==> src/rtl/zprize_signed_digit_recoder_if.sv <==
// Scalar-in / signed-digit-out stream bundle for the MSM window recoder.
// The recoder takes the slave view; the feeder and scheduler take the master view.
interface zprize_signed_digit_recoder_if #(
    parameter int SCALAR_W = 253,
    parameter int C        = 16,
    parameter int NWIN     = 16,
    parameter int TAG_W    = 32
);
    localparam int WIN_W = (NWIN > 1) ? $clog2(NWIN) : 1;

    logic                s_valid;
    logic                s_ready;
    logic [SCALAR_W-1:0] s_scalar;
    logic [TAG_W-1:0]    s_tag;

    logic                m_valid;
    logic                m_ready;
    logic [WIN_W-1:0]    m_win;
    logic [C-1:0]        m_mag;
    logic                m_neg;
    logic                m_zero;
    logic [TAG_W-1:0]    m_tag;
    logic                m_last;

    modport slave (
        input  s_valid, s_scalar, s_tag, m_ready,
        output s_ready, m_valid, m_win, m_mag, m_neg, m_zero, m_tag, m_last
    );

    modport master (
        output s_valid, s_scalar, s_tag, m_ready,
        input  s_ready, m_valid, m_win, m_mag, m_neg, m_zero, m_tag, m_last
    );
endinterface

==> src/rtl/zprize_signed_digit_recoder.sv <==
// Splits each MSM scalar into NWIN signed C-bit window digits (magnitude + neg flag),
// one digit per cycle, with no bubble between consecutive scalars.
//
// state | meaning
// IDLE  | no scalar loaded; s_ready=1, m_valid=0, shift/carry hold
// RUN   | emitting windows of the loaded scalar, win 0..NWIN-1
module zprize_signed_digit_recoder #(
    parameter int SCALAR_W = 253,
    parameter int C        = 16,
    parameter int NWIN     = 16,
    parameter int TAG_W    = 32
) (
    input  logic                         clk,
    input  logic                         rstN,
    zprize_signed_digit_recoder_if.slave bus,
    output logic                         err_carry,
    output logic                         idle
);
    localparam int WIN_W   = (NWIN > 1) ? $clog2(NWIN) : 1;
    localparam int SHIFT_W = NWIN * C;
    localparam logic [C:0] HALF = {2'b01, {(C-1){1'b0}}};
    localparam logic [C:0] FULL = {1'b1, {C{1'b0}}};

    typedef enum logic {IDLE, RUN} state_t;

    state_t             state, state_d;
    logic [SHIFT_W-1:0] shift;
    logic               carry;
    logic [WIN_W-1:0]   win;
    logic [TAG_W-1:0]   tag;

    logic [C:0]   d;
    logic [C:0]   d_neg;
    logic [C-1:0] mag;
    logic         neg;
    logic         carry_next;
    logic         run;
    logic         last;
    logic         fire;
    logic         accept;

    // d == 2^C folds to magnitude 0 with a carry out; neg is dropped so a zero digit
    // never requests a negated point.
    always_comb begin
        d          = {1'b0, shift[C-1:0]} + {{C{1'b0}}, carry};
        d_neg      = FULL - d;
        mag        = d[C-1:0];
        neg        = 1'b0;
        carry_next = 1'b0;
        if (d > HALF) begin
            mag        = d_neg[C-1:0];
            neg        = (d_neg != '0);
            carry_next = 1'b1;
        end
    end

    assign run    = (state == RUN);
    assign last   = run && (win == WIN_W'(NWIN - 1));
    assign fire   = run && bus.m_ready;
    assign accept = bus.s_valid && bus.s_ready;

    // Ready during the final beat lets the next scalar's window 0 follow immediately.
    assign bus.s_ready = !run || (fire && last);

    assign bus.m_valid = run;
    assign bus.m_win   = run ? win : '0;
    assign bus.m_mag   = run ? mag : '0;
    assign bus.m_neg   = run && neg;
    assign bus.m_zero  = run && (mag == '0);
    assign bus.m_tag   = run ? tag : '0;
    assign bus.m_last  = last;

    assign idle = (state == IDLE) && !bus.s_valid;

    always_comb begin
        state_d = state;
        case (state)
            IDLE: if (accept) state_d = RUN;
            RUN:  if (fire && last && !accept) state_d = IDLE;
            default: state_d = IDLE;
        endcase
    end

    always_ff @(posedge clk or negedge rstN) begin
        if (!rstN) state <= IDLE;
        else       state <= state_d;
    end

    always_ff @(posedge clk or negedge rstN) begin
        if (!rstN) begin
            shift     <= '0;
            carry     <= 1'b0;
            win       <= '0;
            tag       <= '0;
            err_carry <= 1'b0;
        end else begin
            if (accept) begin
                shift <= {{(SHIFT_W-SCALAR_W){1'b0}}, bus.s_scalar};
                tag   <= bus.s_tag;
                carry <= 1'b0;
                win   <= '0;
            end else if (fire) begin
                shift <= shift >> C;
                carry <= carry_next;
                win   <= win + WIN_W'(1);
            end
            if (fire && last && carry_next) err_carry <= 1'b1;
        end
    end

    // The top window must absorb every carry; NWIN*C >= SCALAR_W+1 guarantees it.
    assert property (@(posedge clk) disable iff (!rstN) !(fire && last && carry_next))
        else $error("carry left the top window");

endmodule
==> src/flat_wrapper.sv <==
// flat-port wrapper written by rule: the top's interface ports become plain ports
module zprize_signed_digit_recoder_flat 
#(
    parameter int SCALAR_W = 253,
    parameter int C        = 16,
    parameter int NWIN     = 16,
    parameter int TAG_W    = 32
)
  (clk, rstN, err_carry, idle, bus_s_valid, bus_s_scalar, bus_s_tag, bus_m_ready, bus_s_ready, bus_m_valid, bus_m_win, bus_m_mag, bus_m_neg, bus_m_zero, bus_m_tag, bus_m_last);
  zprize_signed_digit_recoder_if #(.SCALAR_W(SCALAR_W), .C(C), .NWIN(NWIN), .TAG_W(TAG_W)) bus_i ();
  input  logic clk;
  input  logic rstN;
  output logic err_carry;
  output logic idle;
  input wire logic [$bits(bus_i.s_valid)-1:0] bus_s_valid;
  input wire logic [$bits(bus_i.s_scalar)-1:0] bus_s_scalar;
  input wire logic [$bits(bus_i.s_tag)-1:0] bus_s_tag;
  input wire logic [$bits(bus_i.m_ready)-1:0] bus_m_ready;
  output wire logic [$bits(bus_i.s_ready)-1:0] bus_s_ready;
  output wire logic [$bits(bus_i.m_valid)-1:0] bus_m_valid;
  output wire logic [$bits(bus_i.m_win)-1:0] bus_m_win;
  output wire logic [$bits(bus_i.m_mag)-1:0] bus_m_mag;
  output wire logic [$bits(bus_i.m_neg)-1:0] bus_m_neg;
  output wire logic [$bits(bus_i.m_zero)-1:0] bus_m_zero;
  output wire logic [$bits(bus_i.m_tag)-1:0] bus_m_tag;
  output wire logic [$bits(bus_i.m_last)-1:0] bus_m_last;
  assign bus_i.s_valid = bus_s_valid;
  assign bus_i.s_scalar = bus_s_scalar;
  assign bus_i.s_tag = bus_s_tag;
  assign bus_i.m_ready = bus_m_ready;
  assign bus_s_ready = bus_i.s_ready;
  assign bus_m_valid = bus_i.m_valid;
  assign bus_m_win = bus_i.m_win;
  assign bus_m_mag = bus_i.m_mag;
  assign bus_m_neg = bus_i.m_neg;
  assign bus_m_zero = bus_i.m_zero;
  assign bus_m_tag = bus_i.m_tag;
  assign bus_m_last = bus_i.m_last;
  zprize_signed_digit_recoder #(.SCALAR_W(SCALAR_W), .C(C), .NWIN(NWIN), .TAG_W(TAG_W)) u_core (.clk(clk), .rstN(rstN), .bus(bus_i), .err_carry(err_carry), .idle(idle));
endmodule
==> config.mk <==
export PLATFORM = asap7
export DESIGN_NAME = zprize_signed_digit_recoder_flat
export DESIGN_NICKNAME = d
export VERILOG_FILES = /design/src/rtl/zprize_signed_digit_recoder_if.sv /design/src/rtl/zprize_signed_digit_recoder.sv /design/src/flat_wrapper.sv
export SDC_FILE = /design/constraint.sdc
export NUM_CORES = 1
export LEC_CHECK = 0
export BUFFER_PORTS_ARGS = -buffer_cell BUFx4_ASAP7_75t_R
export CORE_AREA = 1 1 19.8 20
export CORNER = BC
export CTS_CLUSTER_DIAMETER = 30
export DETAILED_ROUTE_END_ITERATION = 10
export DIE_AREA = 0 0 20.8 21
export PLACE_DENSITY = 0.86
export SETUP_SLACK_MARGIN = 10.0
export SLEW_MARGIN = 20
export SYNTH_ARGS = -nofsm -noshare
export SYNTH_HDL_FRONTEND = slang
export SYNTH_SLANG_ARGS = --single-unit
==> constraint.sdc <==
# times in ps, capacitances in fF
create_clock -name clk -period 400 [get_ports clk]
set_clock_uncertainty 10 [all_clocks]
set_input_delay 0 -clock clk [delete_from_list [all_inputs] [get_ports clk]]
set_output_delay 0 -clock clk [all_outputs]
set_load 2 [all_outputs]
==> results of run 1 <==
[flip-flops by register name, summed over array words and instances (netlist names)]
name / cells
u_core.bus.m_valid: 1
u_core.carry: 1
u_core.err_carry: 1
u_core.shift: 253
u_core.tag: 32
u_core.win: 4
[routing by layer]
layer | up-vias | GRT usage (%)
M5 | 18 | 5.29
M4 | 775 | 6.74
M2 | 12000 | 34.4
M1 | 7819 | -
M7 | - | 0
M3 | 3997 | 38.7
M6 | 12 | 0
[kinds of logic (layout without fill, tap and decap cells)]
logic type	after synthesis	count (layout)	synth area share, %
AO/OA/AOI/OAI	575	578	28.8
XOR/XNOR	8	8	0.618
buffers and inverters	396	1653	10.5
flip-flops	292	292	53.3
other	1	292	0.0211
AND/OR/NAND/NOR	152	152	6.74
[per-stage QoR]
step                setup WS [ps]  util, %  hold slack, ps  std cells
floorplan                     113        -           -26.9       1715
global placement             52.8     71.1            3.04       2088
detailed placement           45.9     71.1           0.690       2088
CTS                          8.60     82.8           -49.0       2589
global route                 5.32     93.8           -49.7       3115
finish                       1.13     93.8           -49.0       3115
[repair_timing]
action,4_1_cts,5_1_grt
endpoints found under the hold margin,420,245
pin swaps,4,3
hold buffers,435,520
setup buffers,5,4
cloned,2,1
setup endpoints to repair,12,12
[placed cells by master (no fill, tap or decap), types with 22 or more instances in the layout]
cell type	Yosys	layout
BUFx4	0	351
BUFx2	122	967
BUFx3	7	22
DFFASRHQNx1	292	292
NOR2x1	81	81
INVx1	260	260
TIEHIx1	1	292
BUFx8	0	37
AO21x1	275	274
AO32x1	253	253
[area by class of cell]
| class | count | share of cell area, % |
|---|---|---|
| Tap cell | 140 | 1.23 |
| Clock buffer | 57 | 2.55 |
| Sequential cell | 292 | 33.3 |
| Multi-Input combinational cell | 738 | 22.8 |
| Tie cell | 292 | 3.85 |
| Timing Repair Buffer | 1334 | 32.7 |
| Clock inverter | 2 | 0.0439 |
| Inverter | 260 | 3.42 |
[power by group through the flow]
stage,clock network [W],logic (W),registers (W)
floorplan,0,0.00158,0.00177
global placement,0,0.00196,0.00181
detailed placement,0,0.00199,0.00182
CTS,0.000910,0.00235,0.00179
global route,0.000972,0.00311,0.00185
finish,0.000963,0.00306,0.00184
[worst min-delay path: cells and delay by family]
kind,cells,cell delay (ps)
AOI/OAI and AO/OA,2,30
buffers and inverters,1,16
[worst paths after layout]
check | from | end | slack (ps)
max in group asynchronous | rstN | u_core.shift[74] | 257
min in group asynchronous | rstN | u_core.shift[114] | 6
setup reg to reg | u_core.win[0] | u_core.shift[124] | 18
setup / recovery | u_core.win[0] | bus_s_ready | 1
hold reg to reg | u_core.shift[47] | u_core.shift[31] | 38
hold / removal | bus_s_scalar[180] | u_core.shift[180] | -49
==> out/metrics.cfg, run 1 <==
[outcome]
status = finished, violations left
violations = negative hold slack

[routing]
ant_nets = 0
dr.pass1.iters = 8
drt-initial-drc-count = 1111
wl_per_cell_um = 2.97
vias = 24600
m2Wirelength_um = 1910
m3_length_um = 4580
drc = 0
drt_wl_total_um = 9270
m4WireLength_um = 1740
topRoutingLayerUsed = M7
avgViaCountPerCell = 7.90

[power]
power_density_nw_per_um2 = 17700
leakage_nw = 173
totalPowerFinal_w = 0.00586
p_int_w = 0.00377
swShare_pct = 35.8
pwr-share-clk_pct = 16.4
vdd_ir_drop_max_uv = 5530
pwr-share-seq_pct = 31.4
p_comb_share_pct = 52.1
power.switching_w = 0.00210

[clock_tree]
cts_tree = done
numCtsBuffers = 35
clk_latency_ps = 74
cts_root_buf = BUFx4
clock_path_buffers = 3
clkTransAtPathRegs_ps = 15
cts_max_level = 2
clock_sink_count = 292

[cells_and_area]
fillers = 765
antennaDiodeCount = 0
final_area_um2 = 332
area_delta_synth_final_pct = 59.9
num-nets-final = 3242
seqCellArea_um2 = 111
layout-drive-gt1-share_pct = 48.9
multiInputGateArea_um2 = 75.8

[placement]
dp_hpwl_um = 3680
gp_congestion = 0.592
postPlaceCellArea_um2 = 252
port_buffers = 347

[setup_path]
slowest_stage = DFFASRHQNx1
worstSetupPathType = flop to primary output
cp_cell_sequence = OR4x1 > NOR2x1 > AO21x2 > BUFx6f > BUFx4
cp_top_family = buffers and inverters
cp.depth = 5
path_max_fanout = 140
path_buf_inv = 2
cp-start-kind = flop
required_ps = 390
crit_arrival_ps = 389
endpoint_kind = primary output
max_stage_delay_ps = 61
r2r_cells = 8

[yosys]
synth_top_flop_cell = DFFASRHQNx1
synth.area.top_cells = DFFASRHQNx1 53%, AO32x1 14%, AO21x1 12%, INVx1 5.5%, BUFx2 4.3%
syn_inst = 1424
synth_area_um2 = 208
yosys.area.top_type = DFFASRHQNx1
ys_ff_latch = 292
async_flop_share_pct = 100
avgSynthCellArea_um2 = 0.146
ys_seq_area_share_pct = 53.3
synth_top_area_share_pct = 53.3
yosysMostFrequentCell = DFFASRHQNx1
synth_common_cells = 292 x DFFASRHQNx1, 275 x AO21x1, 260 x INVx1
synth.distinct_cells = 37
ys_warn_count = 1

[timing]
finalSetupViolations = 0
tightest_slew_ps = 220
period_share_pct = 99.7
slew_headroom_pct = 31.2
hold_viol = 112
timing.setup.tns_ps = 0
slew_violations = 0
rsz0062_at_grt = false
max_freq_mhz = 2510
hold_slack_ps = -49.0
min_period_ps = 399

[min_path]
holdPathStages = 3
hold_class = primary input to flop

[global_routing]
grt_pass1_vias = 18000
grt_max_degree = 141
overflow = 0
grt_pass1_wl_um = 9670
grt_usage_pct = 17.4

[die]
initial_core_util_pct = 58.6
die_area_um2 = 437
die_w_um = 20.8
io_pins = 348
die_h_um = 21
core_region_area_um2 = 354
row_count = 70

[job]
cap_violations = 0

Note: power is estimated with default switching activity, not from simulation.
==> inputs of run 2 (changes only) <==
--- a/config.mk
+++ b/config.mk
@@ -12,7 +12,6 @@
 export DETAILED_ROUTE_END_ITERATION = 10
 export DIE_AREA = 0 0 20.8 21
 export PLACE_DENSITY = 0.86
-export SETUP_SLACK_MARGIN = 10.0
 export SLEW_MARGIN = 20
 export SYNTH_ARGS = -nofsm -noshare
 export SYNTH_HDL_FRONTEND = slang
==> run 2 against run 1 <==
The run still ends with negative hold slack unresolved. Clock power down 0.5%. Register-to-register slack worse by 7 ps. Clock-buffer cell count unchanged. Hold slack better by 0.35 ps. Fmax down 0.13%. Design area down 0.31%. Global-route usage about the same. Power down 0.69%. Final cell count down 0.32%. Setup slack worse by 0.52 ps.
==> out/metrics.cfg, run 2 (same netlist as run 1, synthesis figures left out) <==
[outcome]
status = finished, violations left
violations = negative hold slack

[job]
cap_violations = 0

[cells_and_area]
fillers = 812
antennaDiodeCount = 0
largestRegisters = u_core.shift: 253 flops, u_core.tag: 32 flops, u_core.win: 4 flops
num-nets-final = 3232
regMostFlops = u_core.shift
final_common_cell = BUFx2
layout-drive-gt1-share_pct = 48.7
largest_reg_flops = 253
layout_common_cells = 963 x BUFx2, 351 x BUFx4, 292 x DFFASRHQNx1, 292 x TIEHIx1, 274 x AO21x1
area_delta_synth_final_pct = 59.4

[setup_path]
rr_startpoint = u_core.bus.m_valid
cp_common_cell = OR3x2
worstSetupPathType = flop to primary output
cp_top_family = simple AND/OR/NAND/NOR gates
cp_cell_sequence = OR3x2 > OR3x2 > OR4x2 > AOI221x1 > AO31x2 > NOR3x1 > OA21x2 > BUFx4
crit_arrival_ps = 389
required_ps = 390
cp-start-kind = flop
max_stage_delay_ps = 57
slowest_stage = DFFASRHQNx1
startpoint = u_core.shift[5]
endpoint_kind = primary output
path_buf_inv = 1
r2r_slack_ps = 11
path_max_fanout = 12

[routing]
drt-initial-drc-count = 1134
vias = 24500
m2Wirelength_um = 1860
drt_wl_total_um = 9260
wl_per_cell_um = 2.98
avgViaCountPerCell = 7.89
drc = 0
m3_length_um = 4670
m4WireLength_um = 1740
ant_nets = 0
dr.pass1.iters = 6

[clock_tree]
cts_tree = done
clk_latency_ps = 74
cts_max_level = 2
cts_root_buf = BUFx4
numCtsBuffers = 35
clock_sink_count = 292
clock_path_buffers = 3
clkTransAtPathRegs_ps = 15

[power]
power_density_nw_per_um2 = 17600
totalPowerFinal_w = 0.00582
leakage_nw = 172
vdd_ir_drop_max_uv = 5540

[placement]
gp_congestion = 0.592
port_buffers = 347
pre_cts_ws_ps = 45.9
dp_hpwl_um = 3680

[die]
row_count = 70
die_w_um = 20.8
io_pins = 348
core_region_area_um2 = 354
die_area_um2 = 437
die_h_um = 21
initial_core_util_pct = 58.6

[timing]
final.setup.worst_slack_ps = 0.612
hold_slack_ps = -48.6
slew_violations = 0
rsz0062_at_grt = true
timing.setup.tns_ps = 0
max_freq_mhz = 2500
finalSetupViolations = 0
tightest_slew_ps = 243
hold_viol = 105
period_share_pct = 99.8
slew_headroom_pct = 23.9
min_period_ps = 399

[global_routing]
grt_pass1_wl_um = 9650
overflow = 0
grt_max_degree = 141
grt_usage_pct = 17.4
grt_pass1_vias = 18000

[min_path]
hold_class = primary input to flop
hp-start = bus_s_scalar[134]

## run 2: layout make-up
class                   instances  area, µm²  share of cell area [%]
clock buffers                  57       8.46                    2.55
clock inverters                 2      0.146                  0.0440
inverters                     260       11.4                    3.43
multi-input cells             737       75.6                    22.8
flip-flops and latches        292        111                    33.4
well taps                     140       4.08                    1.23
tie cells                     292       12.8                    3.86
repair buffers               1325        108                    32.6
## run 2: per-stage QoR
stage	utilization (%)	instance area, µm²	cells
floorplan	-	220	1715
global placement	71.1	252	2088
detailed placement	71.1	252	2088
CTS	82.6	292	2581
global route	93.5	331	3105
finish	93.5	331	3105
## run 2: per-layer routing
layer	GRT usage [%]	up-vias	part of all wire, %
M7	0	-	0.31
M6	0	10	0.054
M5	5.84	16	10
M4	6.59	861	19
M3	38.5	4124	50
M2	34.3	11700	20
M1	-	7796	-
## run 2: worst paths after layout
kind	endpoint	cells past startpoint
worst max-delay path	bus_m_mag[3]	8
worst min-delay path	u_core.shift[134]	3
worst max register to register	u_core.shift[54]	8
worst min register to register	u_core.shift[65]	2
max in group asynchronous	u_core.shift[57]	8
min in group asynchronous	u_core.shift[141]	7
## run 2: worst reg2reg max path: stages (launching register included)
cell and delay [ps]:
DFFASRHQNx1 63, OR4x1 35, NOR2x1 16, AO21x2 46
NAND2x1 39, AND2x4 39, BUFx6f 82, AO21x1 38
BUFx2 15
## run 2: power breakdown
part           switching (W)  internal [W]  total, W
combinational        0.00138       0.00164   0.00302
sequential          0.000267       0.00158   0.00185
clock               0.000431      0.000528  0.000958
total                0.00208       0.00375   0.00582
## run 2: timing repair
action                                 CTS  global route
endpoints found under the hold margin  420           240
hold buffers                           431           520
setup endpoints to repair               12            10
gates cloned                             1             1
pin swaps                                1             4
setup buffers                            2             2
==> inputs of run 3 (changes only) <==
--- a/config.mk
+++ b/config.mk
@@ -11,6 +11,7 @@
 export CTS_CLUSTER_DIAMETER = 30
 export DETAILED_ROUTE_END_ITERATION = 10
 export DIE_AREA = 0 0 20.8 21
+export HOLD_SLACK_MARGIN = 12.0
 export PLACE_DENSITY = 0.86
 export SLEW_MARGIN = 20
 export SYNTH_ARGS = -nofsm -noshare
==> run 3 against run 2 <==
The run ends with negative hold slack, max-slew violations, negative setup slack unresolved. Combinational power is essentially flat. Wire length is 0.93% lower. Core utilization hardly changed. Fmax down 8.7%. Critical path depth is 3 lower. Hold slack worse by 0.14 ps. Clock power about the same. Via count fell by 0.14%. First-iteration DRC count grew 0.35%. Largest cell class unchanged. Largest power group unchanged.
==> out/metrics.cfg, run 3 (same netlist as run 1, synthesis figures left out) <==
[clock_tree]
numCtsBuffers = 35
cts_root_buf = BUFx4
clock_sink_count = 292
clock_path_buffers = 3
clkTransAtPathRegs_ps = 14
cts_tree = done
cts_max_level = 2
clk_latency_ps = 73

[die]
die_area_um2 = 437
core_region_area_um2 = 354
io_pins = 348
row_count = 70
initial_core_util_pct = 58.6
die_w_um = 20.8
die_h_um = 21

[setup_path]
cp.depth = 5
path_max_fanout = 140
max_stage_delay_ps = 61
cp_cell_sequence = OR4x1 > NOR2x1 > AO21x2 > BUFx6f > BUFx4
r2r_cells = 8
worstSetupPathType = flop to primary output
endpoint_kind = primary output
path_buf_inv = 2
cp_top_family = buffers and inverters
crit_arrival_ps = 427
cp-start-kind = flop
slowest_stage = DFFASRHQNx1
required_ps = 390

[cells_and_area]
regMostFlops = u_core.shift
antennaDiodeCount = 0
layout-drive-gt1-share_pct = 48.8
multiInputGateArea_um2 = 75.6
seqCellArea_um2 = 111
layout_common_cells = 964 x BUFx2, 351 x BUFx4, 292 x DFFASRHQNx1, 292 x TIEHIx1, 274 x AO21x1
fillers = 797
largestRegisters = u_core.shift: 253 flops, u_core.tag: 32 flops, u_core.win: 4 flops
area_delta_synth_final_pct = 59.5
largest_reg_flops = 253
utilization_pct = 93.5
final_area_um2 = 331
num-nets-final = 3233
final_common_cell = BUFx2
finalNonFillerCells = 3106

[timing]
min_period_ps = 437
max_freq_mhz = 2290
finalSetupViolations = 57
slew_violations = 82
hold_viol = 116
period_share_pct = 109
tightest_slew_ps = 348
rsz0062_at_grt = true
slew_headroom_pct = -8.66
final.setup.worst_slack_ps = -37.2
hold_slack_ps = -48.8

[power]
power.switching_w = 0.00207
power_density_nw_per_um2 = 17600
vdd_ir_drop_max_uv = 5280
swShare_pct = 35.6
p_comb_share_pct = 51.8
pwr-share-clk_pct = 16.5
p_int_w = 0.00375
leakage_nw = 172
totalPowerFinal_w = 0.00582
pwr-share-seq_pct = 31.7

[routing]
wl_per_cell_um = 2.95
vias = 24500
m2Wirelength_um = 1840
m4WireLength_um = 1740
drt_wl_total_um = 9180
m3_length_um = 4650
avgViaCountPerCell = 7.88
drt-initial-drc-count = 1138
drc = 0
dr.pass1.iters = 5
ant_nets = 0

[global_routing]
grt_pass1_wl_um = 9660
grt_max_degree = 141
overflow = 0
grt_usage_pct = 17.4
grt_pass1_vias = 18000

[placement]
dp_cells = 2088
port_buffers = 347
dp_hpwl_um = 3680
postPlaceCellArea_um2 = 252
gp_congestion = 0.592

[outcome]
status = finished, violations left
violations = negative hold slack, max-slew violations, negative setup slack

[min_path]
hold_class = primary input to flop
holdPathStages = 3

[job]
cap_violations = 0

run 3: changes by cell type in the layout (fill, tap and decap cells not counted), sizes merged:
| cell | before | now |
|---|---|---|
| BUF | 1382 | 1383 |
run 3: cell type report:
cell class,count,area share [%]
timing repair buffer,1326,32.6
clock inverter,2,0.0440
tap,140,1.23
tie,292,3.86
sequential,292,33.4
clock buffer,57,2.55
multi-input combinational,737,22.8
inverter,260,3.43
run 3: worst min-delay path: cells and delay by family:
| kind | cells | cell delay, ps |
|---|---|---|
| AO/OA/AOI/OAI | 2 | 30 |
| buffers and inverters | 1 | 15 |
run 3: path summary, 6_finish.rpt:
| path | startpoint | to | slack, ps |
|---|---|---|---|
| worst max-delay path | u_core.bus.m_valid | bus_s_ready | -37 |
| worst min-delay path | bus_s_scalar[144] | u_core.shift[144] | -49 |
| max in group asynchronous | rstN | u_core.shift[73] | 237 |
| min in group asynchronous | rstN | u_core.shift[114] | 19 |
| worst min register to register | u_core.shift[66] | u_core.shift[50] | 38 |
| worst max register to register | u_core.win[0] | u_core.shift[221] | -21 |
run 3: routing by layer:
layer | track usage, % | vias up | share of wire [%]
M5 | 5.76 | 19 | 9.8
M4 | 6.56 | 787 | 19
M7 | 0 | - | 0.46
M1 | - | 7798 | -
M6 | 0 | 15 | 0.13
M3 | 38.4 | 4106 | 51
M2 | 34.5 | 11700 | 20
run 3: timing repair:
action,in CTS,in global routing
endpoints found under the hold margin,509,291
pin swaps,1,4
setup buffers,2,2
gates cloned,1,1
hold buffers,432,520
endpoints found under the setup margin,12,10
run 3: power by group through the flow:
| stage | sequential [W] | clock [W] | combinational (W) |
|---|---|---|---|
| 3_3_place_gp | 0.00181 | 0 | 0.00196 |
| 4_1_cts | 0.00179 | 0.000910 | 0.00233 |
| 5_1_grt | 0.00185 | 0.000973 | 0.00307 |
| 2_1_floorplan | 0.00177 | 0 | 0.00158 |
| 6_report | 0.00184 | 0.000959 | 0.00302 |
| 3_5_place_dp | 0.00182 | 0 | 0.00199 |
run 3: through the flow:
step	hold slack (ps)	setup slack (ps)	setup TNS [ps]
finish	-48.8	-37.2	-428
floorplan	-26.9	113	0
detailed placement	0.690	45.9	0
global route	-51.1	-5.52	-26.4
CTS	-49.0	3.60	0
global placement	3.04	52.8	0
